File: src/rtl/bm_arbiter.sv
// Block-map command port owner: merges stage loads and round-robin arbitrated,
// deduplicated block-clear requests into one handshaked command stream.

package bm_arbiter_pkg;
    localparam logic [1:0] F_LOAD  = 2'd1;
    localparam logic [1:0] F_CLEAR = 2'd2;

    typedef struct packed {
        logic [4:0] row;
        logic [4:0] col;
    } bm_coord_t;
endpackage

module bm_arbiter #(
    parameter int unsigned REQ_NUM    = 4,
    parameter int unsigned FIFO_DEPTH = 4
) (
    input  logic                 clock,
    input  logic                 reset,
    input  logic                 load_req,
    input  logic [1:0]           load_stage,
    output logic                 load_ack,
    input  logic [REQ_NUM-1:0]   clr_req,
    input  logic [REQ_NUM*5-1:0] clr_row,
    input  logic [REQ_NUM*5-1:0] clr_col,
    output logic [REQ_NUM-1:0]   clr_ack,
    input  logic                 bm_ready,
    output logic                 bm_enable,
    output logic [1:0]           bm_func,
    output logic [4:0]           bm_row,
    output logic [4:0]           bm_col,
    output logic [1:0]           bm_stage,
    output logic                 busy
);
    import bm_arbiter_pkg::*;

    localparam int unsigned COORD_W = 5;
    localparam int unsigned IDX_W   = (FIFO_DEPTH > 1) ? $clog2(FIFO_DEPTH) : 1;
    localparam int unsigned PTR_W   = IDX_W + 1;
    localparam int unsigned RR_W    = (REQ_NUM > 1) ? $clog2(REQ_NUM) : 1;

    typedef enum logic [1:0] {
        S_IDLE  = 2'd0,
        S_ISSUE = 2'd1,
        S_GUARD = 2'd2,
        S_WAIT  = 2'd3
    } state_t;

    state_t          state;
    state_t          state_nxt;

    logic [1:0]      cmd_func;
    logic [1:0]      cmd_stage;
    bm_coord_t       cmd_coord;

    bm_coord_t       fifo_mem [FIFO_DEPTH];
    logic [PTR_W-1:0] wr_ptr;
    logic [PTR_W-1:0] rd_ptr;
    logic [PTR_W-1:0] fifo_count;
    logic            fifo_empty;
    logic            fifo_full;

    logic [RR_W-1:0] rr_ptr;
    logic [RR_W-1:0] sel_idx;
    logic [RR_W-1:0] cand;
    logic            sel_found;
    bm_coord_t       sel_coord;
    bm_coord_t       req_coord [REQ_NUM];

    logic [IDX_W-1:0] slot_off;
    logic            dup_fifo;
    logic            dup_flight;
    logic            dup;
    logic            accept;
    logic            push;

    logic            issue_load;
    logic            issue_pop;
    logic            issue_byp;

    // Unpack per-requester coordinates
    for (genvar g = 0; g < REQ_NUM; g++) begin : g_req
        assign req_coord[g] = {clr_row[g*COORD_W +: COORD_W], clr_col[g*COORD_W +: COORD_W]};
    end

    assign fifo_count = wr_ptr - rd_ptr;
    assign fifo_empty = (wr_ptr == rd_ptr);
    assign fifo_full  = (wr_ptr[PTR_W-1] != rd_ptr[PTR_W-1]) &&
                        (wr_ptr[IDX_W-1:0] == rd_ptr[IDX_W-1:0]);

    // Round-robin scan starting at rr_ptr
    always_comb begin
        sel_found = 1'b0;
        sel_idx   = '0;
        cand      = '0;
        for (int unsigned k = 0; k < REQ_NUM; k++) begin
            cand = RR_W'((32'(rr_ptr) + k) % REQ_NUM);
            if (!sel_found && clr_req[cand]) begin
                sel_found = 1'b1;
                sel_idx   = cand;
            end
        end
    end

    assign sel_coord = req_coord[sel_idx];

    // Match against every valid queued entry
    always_comb begin
        dup_fifo = 1'b0;
        slot_off = '0;
        for (int unsigned j = 0; j < FIFO_DEPTH; j++) begin
            slot_off = IDX_W'(j) - rd_ptr[IDX_W-1:0];
            if (({1'b0, slot_off} < fifo_count) && (fifo_mem[j] == sel_coord)) begin
                dup_fifo = 1'b1;
            end
        end
    end

    assign dup_flight = (state != S_IDLE) && (cmd_func == F_CLEAR) && (cmd_coord == sel_coord);
    assign dup        = dup_fifo || dup_flight;
    assign accept     = !reset && sel_found && !load_req && (dup || !fifo_full);
    assign push       = accept && !dup && !issue_byp;

    always_comb begin
        clr_ack = '0;
        if (accept) begin
            clr_ack[sel_idx] = 1'b1;
        end
    end

    // Command sequencer: next state and issue decision
    always_comb begin
        state_nxt  = state;
        issue_load = 1'b0;
        issue_pop  = 1'b0;
        issue_byp  = 1'b0;
        case (state)
            S_IDLE: begin
                if (bm_ready) begin
                    if (load_req) begin
                        issue_load = 1'b1;
                        state_nxt  = S_ISSUE;
                    end else if (!fifo_empty) begin
                        issue_pop = 1'b1;
                        state_nxt = S_ISSUE;
                    end else if (accept) begin
                        issue_byp = 1'b1;
                        state_nxt = S_ISSUE;
                    end
                end
            end
            S_ISSUE: state_nxt = S_GUARD;
            S_GUARD: state_nxt = S_WAIT;
            S_WAIT:  if (bm_ready) state_nxt = S_IDLE;
            default: state_nxt = S_IDLE;
        endcase
    end

    always_ff @(posedge clock or posedge reset) begin
        if (reset) begin
            state     <= S_IDLE;
            cmd_func  <= 2'd0;
            cmd_stage <= 2'd0;
            cmd_coord <= '0;
            wr_ptr    <= '0;
            rd_ptr    <= '0;
            rr_ptr    <= '0;
        end else begin
            state <= state_nxt;

            if (issue_load) begin
                cmd_func  <= F_LOAD;
                cmd_stage <= load_stage;
            end else if (issue_pop) begin
                cmd_func  <= F_CLEAR;
                cmd_coord <= fifo_mem[rd_ptr[IDX_W-1:0]];
            end else if (issue_byp) begin
                cmd_func  <= F_CLEAR;
                cmd_coord <= sel_coord;
            end

            // A load discards everything still queued
            if (issue_load) begin
                rd_ptr <= wr_ptr;
            end else if (issue_pop) begin
                rd_ptr <= rd_ptr + PTR_W'(1);
            end

            if (push) begin
                wr_ptr <= wr_ptr + PTR_W'(1);
            end

            if (accept) begin
                rr_ptr <= (32'(sel_idx) == REQ_NUM - 1) ? '0 : sel_idx + RR_W'(1);
            end
        end
    end

    always_ff @(posedge clock) begin
        if (push) begin
            fifo_mem[wr_ptr[IDX_W-1:0]] <= sel_coord;
        end
    end

    assign bm_enable = (state == S_ISSUE);
    assign load_ack  = (state == S_ISSUE) && (cmd_func == F_LOAD);
    assign bm_func   = cmd_func;
    assign bm_row    = cmd_coord.row;
    assign bm_col    = cmd_coord.col;
    assign bm_stage  = cmd_stage;
    assign busy      = (state != S_IDLE) || !fifo_empty;

endmodule

File: config.mk
export PLATFORM = asap7
export DESIGN_NAME = bm_arbiter
export DESIGN_NICKNAME = d
export VERILOG_FILES = /design/src/rtl/bm_arbiter.sv
export SDC_FILE = /design/constraint.sdc
export NUM_CORES = 1
export LEC_CHECK = 0
export ABC_CLOCK_PERIOD_IN_PS = 490
export BUFFER_PORTS_ARGS = -buffer_cell BUFx2_ASAP7_75t_R
export CAP_MARGIN = 15
export CELL_PAD_IN_SITES_DETAIL_PLACEMENT = 1
export CELL_PAD_IN_SITES_GLOBAL_PLACEMENT = 1
export CORE_ASPECT_RATIO = 1.1
export CORE_MARGIN = 1.5
export CORE_UTILIZATION = 41
export CORNER = BC
export DETAILED_ROUTE_END_ITERATION = 16
export PLACE_DENSITY_LB_ADDON = 0.1
export SLEW_MARGIN = 0
export SYNTH_ARGS = -nofsm -noshare
export SYNTH_HDL_FRONTEND = slang
export SYNTH_SLANG_ARGS = --single-unit
File: constraint.sdc
# times in ps, capacitances in fF
create_clock -name clock -period 490 [get_ports clock]
set_clock_uncertainty 15 [all_clocks]
set_input_delay 49 -clock clock [delete_from_list [all_inputs] [get_ports clock]]
set_output_delay 49 -clock clock [all_outputs]
set_load 2 [all_outputs]
==> qor.txt, run 1 <==
status -> finished, final reports clean
num rows -> 51
Worst Path Max Fanout -> 13
share of layout cells above drive strength 1 -> 44.6%
#FFs+latches synth -> 64
Post-DRT Antenna Nets -> 0
post-DR wirelength/cell -> 2.46 um
number of global-route vias before repair -> 5355
Die ar. -> 264 sq um
n_diodes -> 0
via total after detailed routing -> 5643
TritonCTS clock tree -> done
pin count of the biggest net entering global routing -> 48
vias per inst -> 7.28
Die X -> 15.6 um
drt initial violations -> 133
element type at the critical path start -> flop
Total Power -> 1.78 mW
clk sink count -> 64
Critical Path AT -> 419 ps
maximum VDD drop -> 3240 uV
Yosys top cell by area -> DFFHQNx1
synth warn -> 1
cts bufs inserted -> 9
GR Util All Layers -> 8.72%
highest clock rate -> 2070 MHz
HPWL Detailed -> 1460 um
Layout Nets -> 718
PD cells -> 21600 nW/um^2
# fillers -> 1207
Finished Layout Cells -> 775
Mapped Area -> 72.0 sq um
Seq/Total Area, Yosys -> 28.9%
placed cell count -> 743
final hold vios -> 0
cells after synthesis -> 581
starting density of the core -> 41.5%
Worst Path Required -> 426 ps
min-delay worst type -> in -> async
Root Driver -> BUFx4
TNS Setup -> 0 ps
max cap viols -> 0
First-pass DRT Iterations -> 3
core area -> 173 sq um
minimum clock period -> 483 ps
chip height -> 16.9 um
WS Path Type -> reg -> out
routability congestion estimate -> 0.561
DRC Markers -> 0
I/O pin count -> 71
Synth area leaders -> DFFHQNx1 (16%), DFFASRHQNx1 (13%), XNOR2x2 (9.4%), OR3x1 (8.0%), OA21x2 (7.7%)
Port Buf Inserts -> 70
Final Max Tran Viols -> 0
top cell type's share of synthesized area -> 16.2%
CTS max path bufs -> 2
total grt overflow -> 0
Synth cell types -> 38
Slew HR -> 72.4%
final setup vio count -> 0
Tcrit/Tclk final -> 98.5%
Mean Syn Cell Area -> 0.124 sq um
H-tree depth -> 3
first-pass GRT wire length -> 2910 um
P_leak -> 50.0 nW
Worst-Margin Slew -> 88.2 ps
Setup crit end kind -> primary output
unrepaired setup endpoints after global routing -> yes
synthesis-to-finish area growth -> 14.4%
clock latency on the worst-skew pair -> 47 ps
Post-Route WL -> 1910 um
clock slew at reported path FFs -> 17 ps
## placed cells by master, fill, tap and decap left out, types with 3 or more instances in the layout
| cell | count |
|---|---|
| TIEHIx1 | 24 |
| OR2x2 | 6 |
| NAND2x1 | 34 |
| AND3x1 | 42 |
| OAI21x1 | 21 |
| OA21x2 | 54 |
| BUFx3 | 24 |
| DFFASRHQNx1 | 24 |
| OA22x2 | 3 |
| XOR2x2 | 5 |
| INVx1 | 64 |
| AND2x2 | 14 |
| XNOR2x2 | 42 |
| OR4x2 | 5 |
| BUFx2 | 69 |
| AO21x1 | 22 |
| OA31x2 | 10 |
| BUFx6f | 6 |
| NOR2x1 | 9 |
| AND4x1 | 9 |
| OR3x1 | 66 |
| BUFx4 | 10 |
| NOR2x2 | 6 |
| OR4x1 | 4 |
| DFFHQNx1 | 40 |
| OA211x2 | 33 |
## worst max-delay path, stage by stage, from the launching register on
cell	delay, ps
DFFASRHQNx1	49
BUFx6f	19
AND3x1	12
AO221x1	25
OR3x2	38
AND3x1	19
OR4x2	45
XNOR2x2	28
AND4x1	22
AND5x1	30
OR4x1	17
OA21x2	24
AND3x1	21
BUFx3	15
## worst paths after layout
check / startpoint / endpoint / slack (ps) / depth (start not counted)
setup / recovery: rr_ptr[1]$_DFFE_PP0P_ / clr_ack[0] / 7 / 13
hold / removal: reset / bm_col[2]$_DFFE_PP0P_ / 6 / 3
setup reg to reg: rr_ptr[1]$_DFFE_PP0P_ / wr_ptr[2]$_DFFE_PP0P_ / 35 / 14
hold reg to reg: fifo_mem[0][7]$_DFFE_PP_ / fifo_mem[0][7]$_DFFE_PP_ / 20 / 1
max in group asynchronous: reset / rd_ptr[1]$_DFFE_PP0P_ / 434 / 3
min in group clock: load_req / bm_func[0]$_DFFE_PP0P_ / 9 / 2
## cell usage after synthesis, drive strengths merged
cell type	instances
AND4	10
DFFHQN	40
AND5	2
AO21	22
OR5	1
OA33	2
XNOR2	43
OA22	3
AOI221	1
NOR2	15
NAND3	2
AND3	42
BUF	44
NOR3	1
OAI21	21
XOR2	5
MAJ	2
TIEHI	1
AOI211	1
DFFASRHQN	24
AO32	2
AOI22	1
OR4	9
OR2	7
NAND2	34
OR3	67
OA31	10
AND2	15
OA211	33
INV	64
AO221	3
OA21	54
## report_power, final
| part | internal (mW) | leakage [nW] | switching, mW |
|---|---|---|---|
| registers | 0.377 | 8.90 | 0.0983 |
| clock network | 0.0927 | 1.55 | 0.0748 |
| logic | 0.626 | 39.5 | 0.513 |
## flip-flops by register name, indices dropped and copies added, names as in the netlist
| register | cells |
|---|---|
| bm_col | 5 |
| rd_ptr | 3 |
| bm_func | 2 |
| state | 2 |
| rr_ptr | 2 |
| fifo_mem | 40 |
| bm_stage | 2 |
| wr_ptr | 3 |
| bm_row | 5 |
## cell families (layout without fill, tap and decap cells)
kind of cell / Yosys count / count (layout) / synth area share [%]
other cells: 1 / 24 / 0.0608
simple gates: 205 / 205 / 26.1
compound gates: 153 / 153 / 24.8
buf+inv: 108 / 177 / 9.12
fa+ha+maj: 2 / 2 / 0.365
flops: 64 / 64 / 28.9
xor+xnor: 48 / 48 / 10.7
## through the flow
stage          hold WS [ps]  utilization, %  instance area (sq um)  worst slack [ps]
6_report               6.10            47.5                   82.3              7.13
3_3_place_gp           19.8            45.2                   78.4              33.4
3_5_place_dp           20.2            45.2                   78.4              31.7
4_1_cts                6.67            46.6                   80.8             0.717
5_1_grt                4.16            47.5                   82.3            -0.767
2_1_floorplan          19.0               -                   73.0              72.4
## routing by layer
| metal | GRT usage [%] | wire length [um] | part of all wire, % |
|---|---|---|---|
| M7 | 0 | 0 | 0 |
| M6 | 0 | 0 | 0 |
| M5 | 1.97 | 33 | 1.7 |
| M4 | 2.59 | 137 | 7.2 |
| M3 | 18.6 | 1000 | 52 |
| M2 | 18.9 | 739 | 39 |
## cell type report
cell class	instances	area (sq um)	area share (%)
Inverter	64	2.80	3.40
Timing Repair Buffer	97	7.84	9.53
Tie cell	24	1.05	1.28
Tap cell	102	2.97	3.61
Multi-Input combinational cell	408	45.0	54.6
Clock buffer	15	1.85	2.25
Sequential cell	64	20.8	25.2
Clock inverter	1	0.0729	0.0886
## what timing repair did
item | CTS | global route
gates resized for setup | 7 | 11
setup buffers | 1 | 12
pin swaps | 0 | 12
hold endpoints to repair | 2 | 0
gates cloned | 0 | 1
endpoints found under the setup margin | 4 | 4
hold buffers | 2 | 0
Power figures use the tool's default switching activity.
==> run 2: changes to the inputs <==
Settings changed: ABC_AREA from default to 1.
==> run 2 against run 1 <==
Against the previous run: the flow now finishes with violations (negative setup slack); clock-buffer cell count down 5; cell count up 47%; via count up 38%; global-route usage up 1.1 points; flip-flop and latch count unchanged; critical path type unchanged; non-clock buffer count up 83.
==> qor.txt, run 2 <==
commonest cells after routing, fill and taps aside -> NOR2x1 (145), INVx1 (120), AOI21x1 (108) (was BUFx2 (69), OR3x1 (66), INVx1 (64))
Tcrit/Tclk final -> 105% (was 98.5%)
failing checks -> negative setup slack
HPWL Detailed -> 2140 um (was 1460 um)
Worst-Margin Slew -> 131 ps (was 88.2 ps)
core area -> 232 sq um (was 173 sq um)
CP peak stage delay -> 51 ps (was 49 ps)
Yosys top cell by area -> NOR2x1 (was DFFHQNx1)
H-tree depth -> 3 (unchanged)
Slew HR -> 59.1% (was 72.4%)
first-pass GRT wire length -> 4160 um (was 2910 um)
Worst Path Required -> 426 ps (about the same)
highest clock rate -> 1940 MHz (was 2070 MHz)
Worst Path Max Fanout -> 12 (was 13)
number of global-route vias before repair -> 7482 (was 5355)
post-DR wirelength/cell -> 2.40 um (was 2.46 um)
n_diodes -> 0 (unchanged)
finished layout cell area -> 116 sq um (was 82.3 sq um)
routability congestion estimate -> 0.590 (was 0.561)
via total after detailed routing -> 7781 (was 5643)
Post-synth ARST share -> 37.5% (unchanged)
vias per inst -> 6.81 (was 7.28)
synthesis-to-finish area growth -> 20.8% (was 14.4%)
cell breakdown of the critical path -> BUFx2 -> BUFx3 -> NAND2x2 -> AOI21x1 -> NOR2x1 -> BUFx3 -> AOI21x1 -> NAND2x2 -> BUFx6f -> AOI21x1 -> OAI21x1 -> NAND2x2 -> XOR2x2 -> NAND2x1 -> NOR2x1 -> NAND3x1 -> NAND2x1 -> NOR2x1 -> AOI21x1 -> NAND2x1 -> NOR2x1 -> BUFx3 (was BUFx6f -> AND3x1 -> AO221x1 -> OR3x2 -> AND3x1 -> OR4x2 -> XNOR2x2 -> AND4x1 -> AND5x1 -> OR4x1 -> OA21x2 -> AND3x1 -> BUFx3)
Layout Nets -> 1070 (was 718)
cts bufs inserted -> 9 (unchanged)
Mean Syn Cell Area -> 0.114 sq um (was 0.124 sq um)
share of layout cells above drive strength 1 -> 29.5% (was 44.6%)
max cap viols -> 0 (unchanged)
#FFs+latches synth -> 64 (unchanged)
I/O pin count -> 71 (unchanged)
clk sink count -> 64 (unchanged)
First-pass DRT Iterations -> 3 (unchanged)
Final Max Tran Viols -> 0 (unchanged)
Crit-path slowest cell -> DFFASRHQNx1 (unchanged)
Setup crit end kind -> primary output (unchanged)
starting density of the core -> 41.4% (was 41.5%)
clock latency on the worst-skew pair -> 49 ps (was 47 ps)
final hold vios -> 0 (unchanged)
DRC Markers -> 0 (unchanged)
Synth area leaders -> NOR2x1 (13%), AOI21x1 (13%), DFFHQNx1 (12%), NAND2x1 (9.6%), DFFASRHQNx1 (9.5%) (was DFFHQNx1 (16%), DFFASRHQNx1 (13%), XNOR2x2 (9.4%), OR3x1 (8.0%), OA21x2 (7.7%))
top cell type's share of synthesized area -> 13.4% (was 16.2%)
Mapped Area -> 96.2 sq um (was 72.0 sq um)
Die ar. -> 336 sq um (was 264 sq um)
Top delay family on crit path -> simple AND/OR/NAND/NOR gates (unchanged)
clock slew at reported path FFs -> 19 ps (was 17 ps)
WS Path Type -> reg -> out (unchanged)
element type at the critical path start -> flop (unchanged)
num rows -> 59 (was 51)
total grt overflow -> 0 (unchanged)
worst hold slack -> 5.19 ps (was 6.10 ps)
minimum clock period -> 515 ps (was 483 ps)
number of flip-flops in the largest register -> 40 (unchanged)
Root Driver -> BUFx4 (unchanged)
cells after synthesis -> 841 (was 581)
ys flop type -> DFFHQNx1 (unchanged)
CTS max path bufs -> 2 (unchanged)
CP bufs+invs -> 5 (was 2)
fin worst setup slack -> -25.2 ps (was 7.13 ps)
Post-DRT Antenna Nets -> 0 (unchanged)
status -> finished with violations (was finished, final reports clean)
Commonest cells post-synth -> NOR2x1 (147), INVx1 (121), AOI21x1 (108), NAND2x1 (106), OAI21x1 (69) (was OR3x1 (66), INVx1 (64), OA21x2 (54), AND3x1 (42), XNOR2x2 (42))
Finished Layout Cells -> 1143 (was 775)
Seq/Total Area, Yosys -> 21.6% (was 28.9%)
min-delay worst type -> in -> async (unchanged)
pin count of the biggest net entering global routing -> 26 (was 48)
final core occ -> 50.0% (was 47.5%)
unrepaired setup endpoints after global routing -> yes (unchanged)
Area after DPL -> 107 sq um (was 78.4 sq um)
Die X -> 17.6 um (was 15.6 um)
drt initial violations -> 76 (was 133)
Critical Path AT -> 451 ps (was 419 ps)
most frequent cell after synthesis -> NOR2x1 (was OR3x1)
Synth cell types -> 33 (was 38)
Post-Route WL -> 2750 um (was 1910 um)
final setup vio count -> 4 (was 0)
commonest non-fill, non-tap cell in the layout -> NOR2x1 (was BUFx2)
placed cell count -> 1068 (was 743)
chip height -> 19.1 um (was 16.9 um)
Port Buf Inserts -> 70 (unchanged)
GR Util All Layers -> 9.82% (was 8.72%)
TritonCTS clock tree -> done (unchanged)
synth warn -> 1 (unchanged)
run 2: cell types whose count changed after synthesis, moves of 39 or more:
cell     delta
OAI21x1    +48
XNOR2x2    -39
INVx1      +57
OR3x1      -65
AOI21x1   +108
NAND2x1    +72
NOR2x1    +136
run 2: path summary, 6_finish.rpt:
check                           cells after the start  slack, ps                        to                    from
worst max-delay path                               22        -25                clr_ack[3]   rr_ptr[0]$_DFFE_PP0P_
worst min-delay path                                3          5     rr_ptr[0]$_DFFE_PP0P_                   reset
worst max register to register                     27          9  fifo_mem[2][7]$_DFFE_PP_   rr_ptr[0]$_DFFE_PP0P_
worst min register to register                      1         25    bm_func[0]$_DFFE_PP0P_  bm_func[0]$_DFFE_PP0P_
max in group asynchronous                           3        438     wr_ptr[2]$_DFFE_PP0P_                   reset
min in group clock                                  3          7   bm_stage[0]$_DFFE_PP0P_           load_stage[0]
run 2: stage by stage:
| stage | TNS, ps | setup WS [ps] |
|---|---|---|
| finish | -89.1 | -25.2 |
| global route | -337 | -46.0 |
| CTS | -81.0 | -23.5 |
| detailed placement | -191 | -7.07 |
| global placement | -22.5 | -1.96 |
| floorplan | 0 | 23.3 |
run 2: cell families (layout without fill, tap and decap cells):
group | count (synthesis) | count (layout) | synth area share, %
DFF | 64 | 64 | 21.6
other | 1 | 24 | 0.0455
buffers and inverters | 165 | 325 | 10.2
xor gates and xnor gates | 24 | 24 | 4.02
and+or+nand+nor | 332 | 333 | 34.2
AOI/OAI and AO/OA | 255 | 255 | 29.9
run 2: repair_timing:
item	CTS	global route
pin swaps	44	13
setup buffers	42	12
hold buffers	0	0
resized for setup	26	16
setup endpoints to repair	42	54
cloned	3	2
run 2: area by class of cell:
type | count | area (sq um)
clock buffer | 10 | 1.15
clock inverter | 6 | 0.496
fill | 1703 | 116
inverter | 129 | 5.92
multi-input combinational | 612 | 66.4
sequential | 64 | 20.8
tap | 118 | 3.44
tie | 24 | 1.05
timing repair buffer | 180 | 16.9
run 2: metal layers:
| layer | global-route usage (%) | wire [um] | part of all wire [%] |
|---|---|---|---|
| M7 | 0 | 0 | 0 |
| M6 | 0 | 0 | 0 |
| M5 | 1.72 | 58 | 2.1 |
| M4 | 1.57 | 142 | 5.2 |
| M3 | 21.5 | 1430 | 52 |
| M2 | 22.3 | 1110 | 41 |
run 2: worst min-delay path: cells and delay by family:
family	cells	cell delay (ps)
buffers and inverters	3	44
Power of run 2 is left out: the tool's default activity adds up to more than one toggle a clock period on the data nets, which glitch-free logic cannot reach.
==> run 3: changes to the inputs <==
Settings changed: CELL_PAD_IN_SITES_DETAIL_PLACEMENT 1 to default, CELL_PAD_IN_SITES_GLOBAL_PLACEMENT 1 to default, PLACE_DENSITY_LB_ADDON 0.1 to default.
==> run 3 against run 2 <==
Against the previous run: cell count rose by 1.1%; non-clock buffer count is 10 higher; setup slack better by 8.3 ps; flip-flop and latch count stayed put; the flow still finishes with violations (negative setup slack).
==> qor.txt, run 3 (synthesis gave the netlist of run 2 again) <==
vias per inst -> 6.64 (was 6.81)
Die X -> 17.6 um (unchanged)
CTS max path bufs -> 2 (unchanged)
placed cell count -> 1060 (was 1068)
first-pass GRT wire length -> 3680 um (was 4160 um)
cell breakdown of the critical path -> BUFx6f -> XOR2x2 -> BUFx3 -> NAND2x2 -> NAND2x2 -> NAND2x2 -> NOR2x2 -> INVx2 -> NAND3x2 -> BUFx6f -> OAI21x1 -> NAND2x2 -> BUFx6f -> XOR2x1 -> NAND2x1 -> NOR2x1 -> NAND3x1 -> NAND2x1 -> NOR2x1 -> AOI21x1 -> NAND2x1 -> NOR2x1 -> BUFx3 (was BUFx2 -> BUFx3 -> NAND2x2 -> AOI21x1 -> NOR2x1 -> BUFx3 -> AOI21x1 -> NAND2x2 -> BUFx6f -> AOI21x1 -> OAI21x1 -> NAND2x2 -> XOR2x2 -> NAND2x1 -> NOR2x1 -> NAND3x1 -> NAND2x1 -> NOR2x1 -> AOI21x1 -> NAND2x1 -> NOR2x1 -> BUFx3)
Post-Route WL -> 2460 um (was 2750 um)
chip height -> 19.1 um (unchanged)
Crit-path slowest cell -> DFFASRHQNx1 (unchanged)
Die ar. -> 336 sq um (unchanged)
TNS Setup -> -54.1 ps (was -89.1 ps)
element type at the critical path start -> flop (unchanged)
Root Driver -> BUFx4 (unchanged)
number of flip-flops in the largest register -> 40 (unchanged)
highest clock rate -> 1970 MHz (was 1940 MHz)
Slew HR -> 56.6% (was 59.1%)
DRC Markers -> 0 (unchanged)
Critical Path AT -> 443 ps (was 451 ps)
n_diodes -> 0 (unchanged)
via total after detailed routing -> 7671 (was 7781)
fin worst setup slack -> -16.8 ps (was -25.2 ps)
final core occ -> 50.7% (was 50.0%)
share of layout cells above drive strength 1 -> 30.3% (was 29.5%)
Post-DRT Antenna Nets -> 0 (unchanged)
synthesis-to-finish area growth -> 22.5% (was 20.8%)
Worst Path Max Fanout -> 8 (was 12)
Final Max Tran Viols -> 0 (unchanged)
core area -> 232 sq um (unchanged)
reg-to-reg startpoint -> rr_ptr[0]$_DFFE_PP0P_ (unchanged)
Setup crit end kind -> primary output (unchanged)
I/O pin count -> 71 (unchanged)
most used cell, CP -> NAND2x2
First-pass DRT Iterations -> 4 (was 3)
min-delay worst type -> in -> async (unchanged)
R2R Setup Slk -> 5 ps (was 9 ps)
failing checks -> negative setup slack (unchanged)
cts bufs inserted -> 9 (unchanged)
Port Buf Inserts -> 70 (unchanged)
clk sink count -> 64 (unchanged)
clock slew at reported path FFs -> 19 ps (about the same)
final setup vio count -> 4 (unchanged)
HPWL Detailed -> 1890 um (was 2140 um)
unrepaired setup endpoints after global routing -> yes (unchanged)
clock latency on the worst-skew pair -> 48 ps (was 49 ps)
drt initial violations -> 59 (was 76)
# fillers -> 1288 (was 1703)
total grt overflow -> 0 (unchanged)
reg2reg path depth -> 25 (was 27)
status -> finished with violations (unchanged)
Finished Layout Cells -> 1156 (was 1143)
Crit Reg-Reg Endpoint -> fifo_mem[3][1]$_DFFE_PP_ (was fifo_mem[2][7]$_DFFE_PP_)
commonest cells after routing, fill and taps aside -> NOR2x1 (145), INVx1 (120), AOI21x1 (108) (unchanged)
pin count of the biggest net entering global routing -> 26 (unchanged)
max cap viols -> 0 (unchanged)
H-tree depth -> 3 (unchanged)
CP peak stage delay -> 44 ps (was 51 ps)
starting density of the core -> 41.4% (unchanged)
Worst Path Required -> 426 ps (about the same)
WS Path Type -> reg -> out (unchanged)
routability congestion estimate -> 0.581 (was 0.590)
final hold vios -> 0 (unchanged)
minimum clock period -> 507 ps (was 515 ps)
Layout Nets -> 1083 (was 1070)
TritonCTS clock tree -> done (unchanged)
Worst-Margin Slew -> 139 ps (was 131 ps)
worst hold slack -> 5.32 ps (was 5.19 ps)
GR Util All Layers -> 8.63% (was 9.82%)
Tcrit/Tclk final -> 103% (was 105%)
commonest non-fill, non-tap cell in the layout -> NOR2x1 (unchanged)
post-DR wirelength/cell -> 2.12 um (was 2.40 um)
num rows -> 59 (unchanged)
number of global-route vias before repair -> 6786 (was 7482)
-- run 3: how the worst max path moves through the flow --
stage	startpoint	slack, ps	endpoint
finish	rr_ptr[0]$_DFFE_PP0P_	-17	clr_ack[3]
global route	rr_ptr[0]$_DFFE_PP0P_	-30	clr_ack[3]
CTS	rr_ptr[0]$_DFFE_PP0P_	-12	clr_ack[1]
detailed placement	rr_ptr[0]$_DFFE_PP0P_	-9	bm_col[0]$_DFFE_PP0P_
global placement	rr_ptr[0]$_DFFE_PP0P_	-4	bm_col[0]$_DFFE_PP0P_
floorplan	rr_ptr[0]$_DFFE_PP0P_	23	clr_ack[1]
-- run 3: cell type report --
cell class	instances	area (sq um)	area share, %
multi-input cells	615	67.0	56.8
repair buffers	190	17.2	14.6
clock buffers	14	2.38	2.02
clock inverters	2	0.146	0.124
well taps	118	3.44	2.92
inverters	129	5.86	4.97
tie cells	24	1.05	0.891
flip-flops and latches	64	20.8	17.6
-- run 3: layer usage --
| metal | global-route usage [%] | wire, um | vias up |
|---|---|---|---|
| M4 | 1.06 | 159 | 46 |
| M1 | - | - | 3044 |
| M3 | 18.8 | 1290 | 348 |
| M5 | 1.55 | 43 | 0 |
| M2 | 20.1 | 963 | 4233 |
| M7 | 0 | 0 | - |
| M6 | 0 | 0 | 0 |
-- run 3: timing repair --
item / in CTS / in global routing
endpoints found under the setup margin: 49 / 57
endpoints found under the hold margin: 0 / 0
hold buffers: 0 / 0
gates cloned: 2 / 5
setup buffers: 54 / 22
pin swaps: 33 / 36
gates resized for setup: 13 / 13
-- run 3: per-stage QoR --
step | instance area, sq um | setup WS [ps]
after floorplan | 97.2 | 23.3
after global placement | 106 | -3.84
after detailed placement | 106 | -9.10
after CTS | 115 | -11.6
after global routing | 118 | -30.2
final | 118 | -16.8
-- run 3: critical path, delay by kind of cell, from the launching register on --
kind	cells	cell delay, ps
xor+xnor	2	38
flops	1	44
compound gates	2	30
simple gates	13	177
buf+inv	6	96
Power of run 3 is left out for the same reason.
